<file path="src/rtl/dac_dem_pkg.sv">
// Shared constants and helpers for the 6-element DWA scheduler.
package dac_dem_pkg;

    localparam int unsigned N_ELEM     = 6;
    localparam int unsigned PTR_W      = 3;
    localparam int unsigned CODE_MAX   = 6;
    localparam int unsigned CLAMP_ZERO = 0;
    localparam int unsigned CLAMP_FULL = 1;

    // Out-of-range code 7 maps to either no elements or all elements.
    function automatic logic [2:0] code_to_k(input logic [2:0] code, input int unsigned clamp);
        if (code > 3'(CODE_MAX)) begin
            return (clamp == CLAMP_FULL) ? 3'(CODE_MAX) : 3'd0;
        end
        return code;
    endfunction

endpackage

</file>
<file path="src/rtl/dwa_rot6.sv">
// Combinational rotation: enables k consecutive elements starting at ptr (mod 6).
module dwa_rot6
    import dac_dem_pkg::*;
(
    input  logic [2:0]        k,
    input  logic [PTR_W-1:0]  ptr,
    output logic [N_ELEM-1:0] mask
);

    logic [3:0] off;

    always_comb begin
        mask = '0;
        off  = '0;
        for (int unsigned e = 0; e < N_ELEM; e++) begin
            // Distance of element e past the pointer, wrapped into 0..5.
            off = 4'(e) + 4'(N_ELEM) - {1'b0, ptr};
            if (off >= 4'(N_ELEM)) begin
                off = off - 4'(N_ELEM);
            end
            if (off < {1'b0, k}) begin
                mask[N_ELEM-1-e] = 1'b1;
            end
        end
    end

endmodule

</file>
<file path="src/rtl/dwa_scheduler6.sv">
// DWA unit-element scheduler: rotating or thermometer element selection with sticky code error.
module dwa_scheduler6
    import dac_dem_pkg::*;
#(
    parameter int unsigned CLAMP = CLAMP_ZERO
)
(
    input  logic              clk,
    input  logic              rst,
    input  logic              in_valid,
    input  logic [2:0]        code,
    input  logic              dem_en,
    input  logic              err_clr,
    output logic              out_valid,
    output logic [N_ELEM-1:0] elem,
    output logic [PTR_W-1:0]  ptr,
    output logic              code_err
);

    logic [N_ELEM-1:0] elem_q, elem_d;
    logic [PTR_W-1:0]  ptr_q, ptr_d;
    logic              out_valid_q, out_valid_d;
    logic              code_err_q, code_err_d;

    logic [2:0]        k;
    logic [PTR_W-1:0]  rot_ptr;
    logic [N_ELEM-1:0] mask;
    logic [3:0]        ptr_sum;

    // Thermometer mode is the rotation with the pointer pinned at element 0.
    assign k       = code_to_k(code, CLAMP);
    assign rot_ptr = dem_en ? ptr_q : '0;

    dwa_rot6 u_rot (
        .k   (k),
        .ptr (rot_ptr),
        .mask(mask)
    );

    always_comb begin
        ptr_sum = {1'b0, ptr_q} + {1'b0, k};
        if (ptr_sum >= 4'(N_ELEM)) begin
            ptr_sum = ptr_sum - 4'(N_ELEM);
        end

        elem_d      = elem_q;
        ptr_d       = ptr_q;
        out_valid_d = in_valid;
        code_err_d  = code_err_q & ~err_clr;

        if (in_valid) begin
            elem_d = mask;
            ptr_d  = dem_en ? ptr_sum[PTR_W-1:0] : '0;
            if (code == 3'd7) begin
                code_err_d = 1'b1;
            end
        end
    end

    always_ff @(posedge clk) begin
        if (rst) begin
            elem_q      <= '0;
            ptr_q       <= '0;
            out_valid_q <= 1'b0;
            code_err_q  <= 1'b0;
        end else begin
            elem_q      <= elem_d;
            ptr_q       <= ptr_d;
            out_valid_q <= out_valid_d;
            code_err_q  <= code_err_d;
        end
    end

    assign elem      = elem_q;
    assign ptr       = ptr_q;
    assign out_valid = out_valid_q;
    assign code_err  = code_err_q;

endmodule

</file>
<file path="config.mk">
export PLATFORM = asap7
export DESIGN_NAME = dwa_scheduler6
export DESIGN_NICKNAME = d
export VERILOG_FILES = /design/src/rtl/dac_dem_pkg.sv /design/src/rtl/dwa_rot6.sv /design/src/rtl/dwa_scheduler6.sv
export SDC_FILE = /design/constraint.sdc
export NUM_CORES = 1
export LEC_CHECK = 0
export ABC_AREA = 1
export BUFFER_PORTS_ARGS = -buffer_cell BUFx2_ASAP7_75t_R
export CAP_MARGIN = 0
export CORE_UTILIZATION = 40
export CORNER = BC
export DETAILED_ROUTE_END_ITERATION = 10
export SLEW_MARGIN = 20
export SYNTH_ARGS = -nofsm -noshare
export SYNTH_HDL_FRONTEND = slang
export SYNTH_SLANG_ARGS = --single-unit
</file>
<file path="constraint.sdc">
# times in ps, capacitances in fF
create_clock -name clk -period 210 [get_ports clk]
set_input_delay 10.5 -clock clk [delete_from_list [all_inputs] [get_ports clk]]
set_output_delay 10.5 -clock clk [all_outputs]
set_load 0.5 [all_outputs]
</file>
==> results of run 1 <==
final cells by class:
cell class              instances  share of cell area
inverters                      28              0.0758
repair buffers                 21              0.0837
well taps                      46              0.0727
flip-flops and latches         11               0.174
multi-input cells             101               0.578
clock buffers                   4              0.0158
report_power, final:
part	leakage, uW	switching [uW]	internal [uW]
Sequential	0.00178	3.90	84.9
Clock	0.000174	29.3	25.3
Combinational	0.00860	48.8	33.8
worst register-to-register path, stage delays in order (launching register included):
cell                  delay, ps
DFFHQNx1_ASAP7_75t_R         59
INVx2_ASAP7_75t_R            22
NAND2x2_ASAP7_75t_R          19
INVx2_ASAP7_75t_R            12
NAND2x1_ASAP7_75t_R          12
AOI21x1_ASAP7_75t_R          14
AOI21x1_ASAP7_75t_R          13
OAI21x1_ASAP7_75t_R          10
AOI21x1_ASAP7_75t_R           9
metrics by stage:
step                power, uW  worst slack, ps  hold slack (ps)
finish                    226             30.9             5.32
global route              233             23.8             6.54
CTS                       227             31.3             5.27
detailed placement        174             30.8             28.9
global placement          173             33.4             28.9
floorplan                 162             45.3             20.1
synth_stat cells:
cell | count | share of area
OAI21x1_ASAP7_75t_R | 15 | 0.11
OR4x1_ASAP7_75t_R | 1 | 0.0064
XOR2x1_ASAP7_75t_R | 1 | 0.011
AOI21x1_ASAP7_75t_R | 14 | 0.10
AO21x2_ASAP7_75t_R | 1 | 0.0064
NAND2x1_ASAP7_75t_R | 16 | 0.087
DFFHQNx1_ASAP7_75t_R | 11 | 0.20
AND2x2_ASAP7_75t_R | 6 | 0.033
NAND3x1_ASAP7_75t_R | 3 | 0.030
BUFx4f_ASAP7_75t_R | 1 | 0.0073
AND3x1_ASAP7_75t_R | 3 | 0.016
MAJx2_ASAP7_75t_R | 1 | 0.0082
INVx5_ASAP7_75t_R | 1 | 0.0064
AO32x1_ASAP7_75t_R | 3 | 0.022
BUFx3_ASAP7_75t_R | 2 | 0.011
NAND2x2_ASAP7_75t_R | 3 | 0.027
OA21x2_ASAP7_75t_R | 3 | 0.019
BUFx2_ASAP7_75t_R | 2 | 0.0091
AOI22x1_ASAP7_75t_R | 1 | 0.0091
AOI211x1_ASAP7_75t_R | 2 | 0.022
INVx3_ASAP7_75t_R | 1 | 0.0046
INVx2_ASAP7_75t_R | 6 | 0.022
AO21x1_ASAP7_75t_R | 11 | 0.060
NOR2x1_ASAP7_75t_R | 16 | 0.087
BUFx6f_ASAP7_75t_R | 2 | 0.018
INVx1_ASAP7_75t_R | 20 | 0.055
XOR2x2_ASAP7_75t_R | 1 | 0.010
cell families (layout without fill, tap and decap cells):
logic type      Yosys count  after routing
buf+inv                  35             53
compound gates           50             50
flops                    11             11
fa+ha+maj                 1              1
xor+xnor                  2              2
simple gates             48             48
metal layers:
metal,global-route usage,part of all wire,up-vias
M1,-,-,507
M2,0.117,0.41,618
M3,0.112,0.47,51
M4,0.0146,0.076,12
M5,0.0256,0.042,0
M6,0,0,0
M7,0,0,-
sequential cells by signal, indices dropped and copies added (netlist names):
name and flops:
elem 6, ptr 3, code_err 1, out_valid 1
final timing paths:
check	start	to	slack [ps]
min	rst	elem[3]	5
max reg2reg	ptr[1]	elem[3]	31
min reg2reg	elem[4]	elem[4]	46
max	ptr[1]	elem[3]	31
==> impl_summary.txt, run 1 <==
----------------------------------------------------
[Layout]
  Layout overhead on the synthesized area ... 15.3%
  Fraction of final layout cells sized beyond drive strength 1 ... 0.291
  Most common cell after layout, fill and taps aside ... BUFx2_ASAP7_75t_R
  Number of filler instances in the final layout ... about 230
  Highest-count cells in the layout ignoring fill and taps ... 24 x BUFx2_ASAP7_75t_R, 20 x INVx1_ASAP7_75t_R, 16 x NAND2x1_ASAP7_75t_R, 16 x NOR2x1_ASAP7_75t_R, 15 x OAI21x1_ASAP7_75t_R
  Post-route cell area ... between 15 and 20 sq um
  Number of inserted diodes ... 0
  Register Area ... between 3 and 4 sq um
  Total Nets Final ... between 150 and 200
  Area of the multi-input gates ... 10.7 sq um
  Final non-filler cell total ... 211
  Post-layout util ... 0.475

[Detailed routing]
  Ratio of routed vias to standard cells ... 5.63
  First drt pass iteration count ... 3
  Length of routed wiring on M2 ... 117 microns
  Final routed wirelength across all metal layers ... 288 microns
  Drt initial violations ... 6
  Detail-routed net length per standard cell ... between 1 and 1.5 microns
  Routed wire length on M3 ... 135 microns
  Detailed-routed wire length on M4 ... 22 microns
  Number of remaining DRC errors ... 0
  Via count ... 1,188
  DRT antenna net count ... 0

[Placement]
  Placed cell count ... 205
  Cell Area, Placed ... 18.0 sq um
  Gpl congestion ... 0.458
  Number of buffers added on ports ... 18
  Half-perimeter wire length of the detailed placement result ... 243 microns

[Hold path]
  Classification of the worst-slack hold path ... primary input to flop
  Depth of the worst hold-timing path ... 3

[STA]
  Final count of pins violating max slew ... 0
  Minimum clock period ... 179 ps
  Worst Clk Skew ... around 2 ps
  Maximum clock rate ... approximately 5.6 GHz
  Endpoints failing hold ... 0
  Setup-failing EPs final ... 0
  Setup total negative slack ... 0 ps
  Actual slew at the worst max-slew pin ... 53.1 ps
  Slew headroom ... 0.834
  Final cycle utilization of the critical path ... 0.853
  Unrepaired setup endpoints after global routing ... false

[Synth]
  Cells after Synth ... between 100 and 150
  Post-Syn Area ... 16.0 sq um
  Sequential fraction of the synthesis area ... 0.200
  Flop and latch count out of synthesis ... 11
  Adder-cell share of the synthesized area ... 0.00820
  Count of unique library cells instantiated by Yosys ... 27
  Main combinational cell family by area after synthesis ... compound AO/OA/AOI/OAI gates
  Basic-gate share of the synthesized area counting and, or, nand and nor cells ... 0.288
  Xor-xnor portion of the synthesized cell area ... 0.0209
  Compound-Gate Fraction of Synth Area ... 0.350
  Total of warnings raised by yosys ... 1
  Synthesized Nets ... 155
  Synth Area per Inst ... 0.109 sq um

[Global routing]
  Vias in the first global route ... 1,117
  Global-route wire length before repair ... 482 microns
  Global-route usage over all layers ... 0.0552
  Gr ovfl total ... 0
  Largest net degree at the start of global routing ... 11

[Die]
  Floorplan die width ... 8.33 microns
  Number of top-level design ports ... 19
  Die area ... 69.3 sq um
  Placeable core region ... 38.9 sq um
  Starting density of the core ... 0.412
  Cell Rows ... 23
  Die boundary height ... ~8.3 microns

[CTS]
  CTS tree ... built
  Post CTS Setup Buffer Count ... 0
  Sink count of the clock tree ... 11
  Clock root buffer ... BUFx2_ASAP7_75t_R
  Quantity of gates resized following cts ... 0
  Inserted Clock Buffers ... 3
  Max Buffers Root-to-Sink ... 2
  CTS clock-pin slew for the worst setup and hold paths ... 17 ps
  Maximum level of the CTS H-tree ... 1
  Hold-fix buffers, CTS ... 2
  Clock insertion delay at the later pin of the skew report ... 30 ps

[Power]
  Maximum resistive drop on vdd ... 2890 uV
  Cell area power density ... about 12,000 nW/um^2
  Leakage power of the design ... ~0.011 uW

[Flow run]
  Max-cap violations ... 0

[Worst setup path]
  Family with the most delay on the worst path ... flip-flops
  Crit path capture type ... flop
  Logic depth of the worst setup path including buffers ... 8
  Type of the setup path with the least slack ... flop to flop
  Biggest fanout along the worst timing path ... 6
  Highest cell delay on the worst timing path ... 59 ps
  Slowest cell on the critical path ... DFFHQNx1_ASAP7_75t_R
  CP required ... 233 ps
  Crit-path cells ... INVx2, NAND2x2, INVx2, NAND2x1, AOI21x1, AOI21x1, OAI21x1, AOI21x1
  CP dominant cell by count ... AOI21x1_ASAP7_75t_R
  Arrival time reported for the critical path endpoint ... about 200 ps
  Critical path startpoint category ... flop
  Worst reg2reg path depth ... 8
  Count of buffer and inverter cells on the critical path ... 2

[Outcome]
  Run status ... finished clean

----------------------------------------------------
Power figures use the tool's default switching activity.
==> run 2, diff against run 1 <==
Settings changed: CELL_PAD_IN_SITES_DETAIL_PLACEMENT set to 1, CELL_PAD_IN_SITES_GLOBAL_PLACEMENT set to 1, PLACE_DENSITY_LB_ADDON set to 0.1.
==> run 2 against run 1 <==
Net effect:
- flip-flop and latch count stayed put
- critical path depth is the same
- design area did not move
- global-route usage up 0.83 points
- die area unchanged
- final cell count unchanged
- combinational power increased by 2%
- via count rose by 2.7%
- sequential power shrank 0.9%
- sequential share of layout area is the same
- maximum frequency increased by 3.4%
- critical endpoint unchanged
- largest cell class unchanged
==> impl_summary.txt, run 2 (synthesis results as in run 1) <==
----------------------------------------------------
[STA]
  Unrepaired setup endpoints after global routing ... false
  Slew headroom ... 0.840
  Worst Clk Skew ... 1.46 ps
  Setup-failing EPs final ... 0
  Final count of pins violating max slew ... 0
  Endpoints failing hold ... 0
  Minimum clock period ... 173 ps
  Actual slew at the worst max-slew pin ... 51.3 ps
  Maximum clock rate ... 5.77 GHz
  Final cycle utilization of the critical path ... 0.825
  Setup total negative slack ... 0 ps

[CTS]
  Post CTS Setup Buffer Count ... 0
  Max Buffers Root-to-Sink ... 2
  Clock insertion delay at the later pin of the skew report ... 30 ps
  Hold-fix buffers, CTS ... 2
  Quantity of gates resized following cts ... 0
  CTS clock-pin slew for the worst setup and hold paths ... 17 ps
  Clock root buffer ... BUFx2_ASAP7_75t_R
  CTS tree ... built
  Maximum level of the CTS H-tree ... 1
  Inserted Clock Buffers ... 3
  Sink count of the clock tree ... 11

[Worst setup path]
  Biggest fanout along the worst timing path ... 5
  Type of the setup path with the least slack ... flop to flop
  Arrival time reported for the critical path endpoint ... 196 ps
  Critical path startpoint category ... flop
  CP required ... ~230 ps
  Crit path capture type ... flop

[Layout]
  Number of filler instances in the final layout ... 302
  Layout overhead on the synthesized area ... 15.3%
  Post-route cell area ... 18.5 sq um
  Flip-flop count of the largest register, all copies and words added ... 6
  Highest-count cells in the layout ignoring fill and taps ... 24 x BUFx2_ASAP7_75t_R, 20 x INVx1_ASAP7_75t_R, 16 x NAND2x1_ASAP7_75t_R, 16 x NOR2x1_ASAP7_75t_R, 15 x OAI21x1_ASAP7_75t_R
  Most common cell after layout, fill and taps aside ... BUFx2_ASAP7_75t_R
  Number of inserted diodes ... 0
  Total Nets Final ... around 170
  Fraction of final layout cells sized beyond drive strength 1 ... 0.291
  Post-layout util ... 0.475

[Detailed routing]
  Via count ... 1,220
  First drt pass iteration count ... 2
  Ratio of routed vias to standard cells ... 5.78
  DRT antenna net count ... 0
  Detail-routed net length per standard cell ... 1.55 microns
  Final routed wirelength across all metal layers ... roughly 330 microns
  Drt initial violations ... 11
  Number of remaining DRC errors ... 0

[Global routing]
  Largest net degree at the start of global routing ... 13
  Vias in the first global route ... 1,228
  Top Usage Layer GRT ... M2
  M3 usage ... 0.134
  M2 track demand over resource in global routing ... 0.135
  Gr ovfl total ... 0
  Global-route wire length before repair ... around 550 microns
  Global-route usage over all layers ... 0.0636
  M4 usage ... 0.0220

[Die]
  Placeable core region ... 38.9 sq um
  Die boundary height ... 8.33 microns
  Cell Rows ... 23
  Starting density of the core ... 0.412
  Die area ... 69.3 sq um
  Floorplan die width ... around 8.3 microns
  Number of top-level design ports ... 19

[Hold path]
  Classification of the worst-slack hold path ... primary input to flop

[Power]
  Leakage power of the design ... 0.0106 uW
  Cell area power density ... 12,300 nW/um^2
  Maximum resistive drop on vdd ... 3370 uV

[Placement]
  Cell Area, Placed ... 18.0 sq um
  Half-perimeter wire length of the detailed placement result ... between 200 and 300 microns
  Gpl congestion ... around 0.48
  Number of buffers added on ports ... 18

[Flow run]
  Max-cap violations ... 0

[Outcome]
  Run status ... finished clean

----------------------------------------------------
-- run 2: critical path, cell delays in order, from the launching register on --
cell                  delay [ps]
DFFHQNx1_ASAP7_75t_R          49
NOR2x1_ASAP7_75t_R            28
NAND2x2_ASAP7_75t_R           19
INVx2_ASAP7_75t_R             11
NAND2x1_ASAP7_75t_R           10
AOI21x1_ASAP7_75t_R           13
AOI21x1_ASAP7_75t_R           13
OAI21x1_ASAP7_75t_R           11
AOI21x1_ASAP7_75t_R            9
-- run 2: path summary, 6_finish.rpt --
path | start | to | slack [ps] | cells after the start
setup / recovery | ptr[0] | elem[3] | 37 | 8
hold / removal | rst | elem[3] | 6 | 3
setup reg to reg | ptr[0] | elem[3] | 37 | 8
hold reg to reg | elem[0] | elem[0] | 46 | 2
-- run 2: area by class of cell --
type	count	area [sq um]	share of cell area
Multi-Input combinational cell	101	10.7	0.578
Sequential cell	11	3.21	0.174
Timing Repair Buffer	21	1.55	0.0837
Inverter	28	1.40	0.0758
Tap cell	46	1.34	0.0727
Clock buffer	4	0.292	0.0158
-- run 2: metrics by stage --
stage	power (uW)	setup slack (ps)	hold WS, ps	cells
after CTS	229	38.0	5.74	211
after detailed placement	175	33.1	29.6	205
after global routing	235	28.4	5.76	211
after floorplan	162	45.3	20.1	147
final	227	36.7	6.19	211
after global placement	173	36.0	29.2	205
-- run 2: power by group --
group          leakage (uW)  internal, uW  total [uW]  switching, uW
Combinational       0.00866          33.6        83.9           50.2
Sequential          0.00178          84.9        88.0           3.16
Clock              0.000174          25.3        55.3           30.0
Total                0.0106           144         227           83.4
-- run 2: routing by layer --
metal  vias to the layer above  wire length (microns)  part of all wire
M2                         655                    131              0.40
M5                           0                      9             0.028
M6                           0                      0                 0
M4                          13                     21             0.064
M7                           -                      0                 0
M1                         508                      -                 -
M3                          44                    164              0.50
==> run 3, diff against run 2 <==
Settings changed: CORE_UTILIZATION 40 to 39.
Clock period 210 ps to 147 ps, I/O delays scaled along.
==> run 3 against run 2 <==
Net effect:
- the flow now finishes with violations (negative setup slack)
- clock-buffer cell count did not move
- maximum frequency up 9.0%
- final cell count is 12% higher
- sequential power up 43%
- register-to-register slack lost 49 ps
- design area increased by 16%
- highest routed layer unchanged
==> impl_summary.txt, run 3 (synthesis results as in run 1) <==
----------------------------------------------------
[Placement]
  Placed cell count ... approximately 230
  Number of buffers added on ports ... 18
  Half-perimeter wire length of the detailed placement result ... 308 microns
  Gpl congestion ... 0.497

[Die]
  Floorplan die width ... 8.41 microns
  Starting density of the core ... 0.405
  Cell Rows ... 23
  Number of top-level design ports ... 19
  Die area ... 70.7 sq um
  Placeable core region ... 39.6 sq um
  Die boundary height ... 8.41 microns

[CTS]
  Maximum level of the CTS H-tree ... 1
  Sink count of the clock tree ... 11
  Clock insertion delay at the later pin of the skew report ... approximately 31 ps
  CTS tree ... built
  Clock root buffer ... BUFx2_ASAP7_75t_R
  Max Buffers Root-to-Sink ... 2
  CTS clock-pin slew for the worst setup and hold paths ... 17 ps
  Inserted Clock Buffers ... 3

[Worst setup path]
  CP dominant cell by count ... AOI21x1_ASAP7_75t_R
  Worst reg2reg path depth ... 8
  FF-to-FF End ... elem[3]
  Type of the setup path with the least slack ... flop to flop
  Slowest cell on the critical path ... DFFHQNx2_ASAP7_75t_R
  Highest cell delay on the worst timing path ... 52 ps
  Crit path capture type ... flop
  R2R setup slack ... -12 ps
  Startpoint of the lowest-slack register-to-register path ... ptr[0]
  Crit-path cells ... NOR2x2, NAND2x2, INVx2, NAND2x1, AOI21x1, AOI21x1, OAI21x1, AOI21x1
  Family with the most delay on the worst path ... flip-flops
  Critical path startpoint category ... flop
  Biggest fanout along the worst timing path ... 4
  CP required ... around 170 ps
  Count of buffer and inverter cells on the critical path ... 1
  Arrival time reported for the critical path endpoint ... 183 ps

[Hold path]
  Classification of the worst-slack hold path ... primary input to flop
  Depth of the worst hold-timing path ... 3
  Capture endpoint of the worst hold path ... out_valid
  Startpoint of the worst hold path ... rst

[Layout]
  Layout overhead on the synthesized area ... 34.0%
  Highest-count cells in the layout ignoring fill and taps ... 24 x BUFx2_ASAP7_75t_R, 24 x BUFx3_ASAP7_75t_R, 16 x INVx1_ASAP7_75t_R, 15 x NAND2x1_ASAP7_75t_R, 15 x OAI21x1_ASAP7_75t_R
  Flip-flop count of the largest register, all copies and words added ... 6
  Number of inserted diodes ... 0
  Fraction of final layout cells sized beyond drive strength 1 ... 0.447
  Total Nets Final ... 199
  Final non-filler cell total ... 236
  Number of filler instances in the final layout ... 310

[Detailed routing]
  Length of routed wiring on M2 ... 144 microns
  First drt pass iteration count ... 2
  Via count ... about 1,300
  Top layer reached by signal wires ... M5
  Detailed-routed wire length on M4 ... 19 microns
  Ratio of routed vias to standard cells ... 5.61
  Drt initial violations ... 8
  Routed wire length on M3 ... 189 microns
  Number of remaining DRC errors ... 0
  Detail-routed net length per standard cell ... 1.53 microns
  Final routed wirelength across all metal layers ... 360 microns
  DRT antenna net count ... 0

[STA]
  Worst Clk Skew ... about 1.9 ps
  Unrepaired setup endpoints after global routing ... true
  Endpoints failing hold ... 0
  Worst setup margin ... -11.9 ps
  Final count of pins violating max slew ... 0
  Setup-failing EPs final ... 7
  Setup total negative slack ... -55.2 ps
  Slew headroom ... 0.844
  Actual slew at the worst max-slew pin ... 49.9 ps
  Final cycle utilization of the critical path ... 1.08
  Minimum clock period ... approximately 160 ps
  Maximum clock rate ... 6.29 GHz

[Global routing]
  Vias in the first global route ... 1,329
  Global-route wire length before repair ... between 500 and 600 microns
  Gr ovfl total ... 0
  Global-route usage over all layers ... 0.0673
  Largest net degree at the start of global routing ... 9

[Outcome]
  Run status ... finished, violations left
  Failing checks ... negative setup slack

[Power]
  Leakage power of the design ... between 0.01 and 0.015 uW
  Cell area power density ... 16,400 nW/um^2
  Maximum resistive drop on vdd ... ~4600 uV

[Flow run]
  Max-cap violations ... 0

----------------------------------------------------
-- run 3: worst max-delay path by stage --
| stage | from | slack (ps) | depth (start not counted) | to |
|---|---|---|---|---|
| after global routing | ptr[0] | -17 | 8 | elem[3] |
| after floorplan | ptr[0] | -9 | 6 | ptr[2] |
| after global placement | ptr[0] | -15 | 7 | ptr[2] |
| after detailed placement | ptr[0] | -18 | 7 | ptr[2] |
| after CTS | ptr[0] | -13 | 6 | ptr[2] |
| final | ptr[0] | -12 | 8 | elem[3] |
-- run 3: worst register-to-register path, stage delays in order (launching register included) --
cell,delay (ps)
DFFHQNx2_ASAP7_75t_R,52
NOR2x2_ASAP7_75t_R,16
NAND2x2_ASAP7_75t_R,15
INVx2_ASAP7_75t_R,11
NAND2x1_ASAP7_75t_R,11
AOI21x1_ASAP7_75t_R,14
AOI21x1_ASAP7_75t_R,14
OAI21x1_ASAP7_75t_R,10
AOI21x1_ASAP7_75t_R,9
-- run 3: layer usage --
metal / global-route usage / vias up
M2: 0.139 / 715
M5: 0.0170 / 0
M4: 0.0198 / 14
M7: 0 / -
M6: 0 / 0
M1: - / 557
M3: 0.148 / 38
-- run 3: repair_timing --
action,4_1_cts,5_1_grt
setup endpoints to repair,8,8
setup buffers,2,1
pin swaps,13,8
hold buffers,2,0
hold endpoints to repair,3,0
resized for setup,5,3
-- run 3: cell type report --
class	count	area, sq um	share of cell area
well taps	46	1.34	0.0625
inverters	28	1.52	0.0707
multi-input cells	101	11.2	0.523
repair buffers	46	3.85	0.179
clock buffers	4	0.292	0.0136
flip-flops and latches	11	3.22	0.150
-- run 3: report_power, final --
part	leakage, uW	internal (uW)	switching (uW)
Clock	0.000174	36.1	43.1
Sequential	0.00182	121	4.20
Combinational	0.0119	66.3	79.9
-- run 3: per-stage QoR --
| step | util | setup WS [ps] | power [uW] | area (sq um) | hold slack (ps) |
|---|---|---|---|---|---|
| floorplan | - | -9.24 | 235 | 16.4 | 17.0 |
| CTS | 0.536 | -12.6 | 352 | 21.2 | 2.49 |
| global placement | 0.517 | -15.2 | 270 | 20.5 | 24.6 |
| global route | 0.542 | -17.1 | 364 | 21.4 | 2.49 |
| detailed placement | 0.517 | -18.4 | 272 | 20.5 | 25.1 |
| finish | 0.542 | -11.9 | 351 | 21.4 | 2.20 |
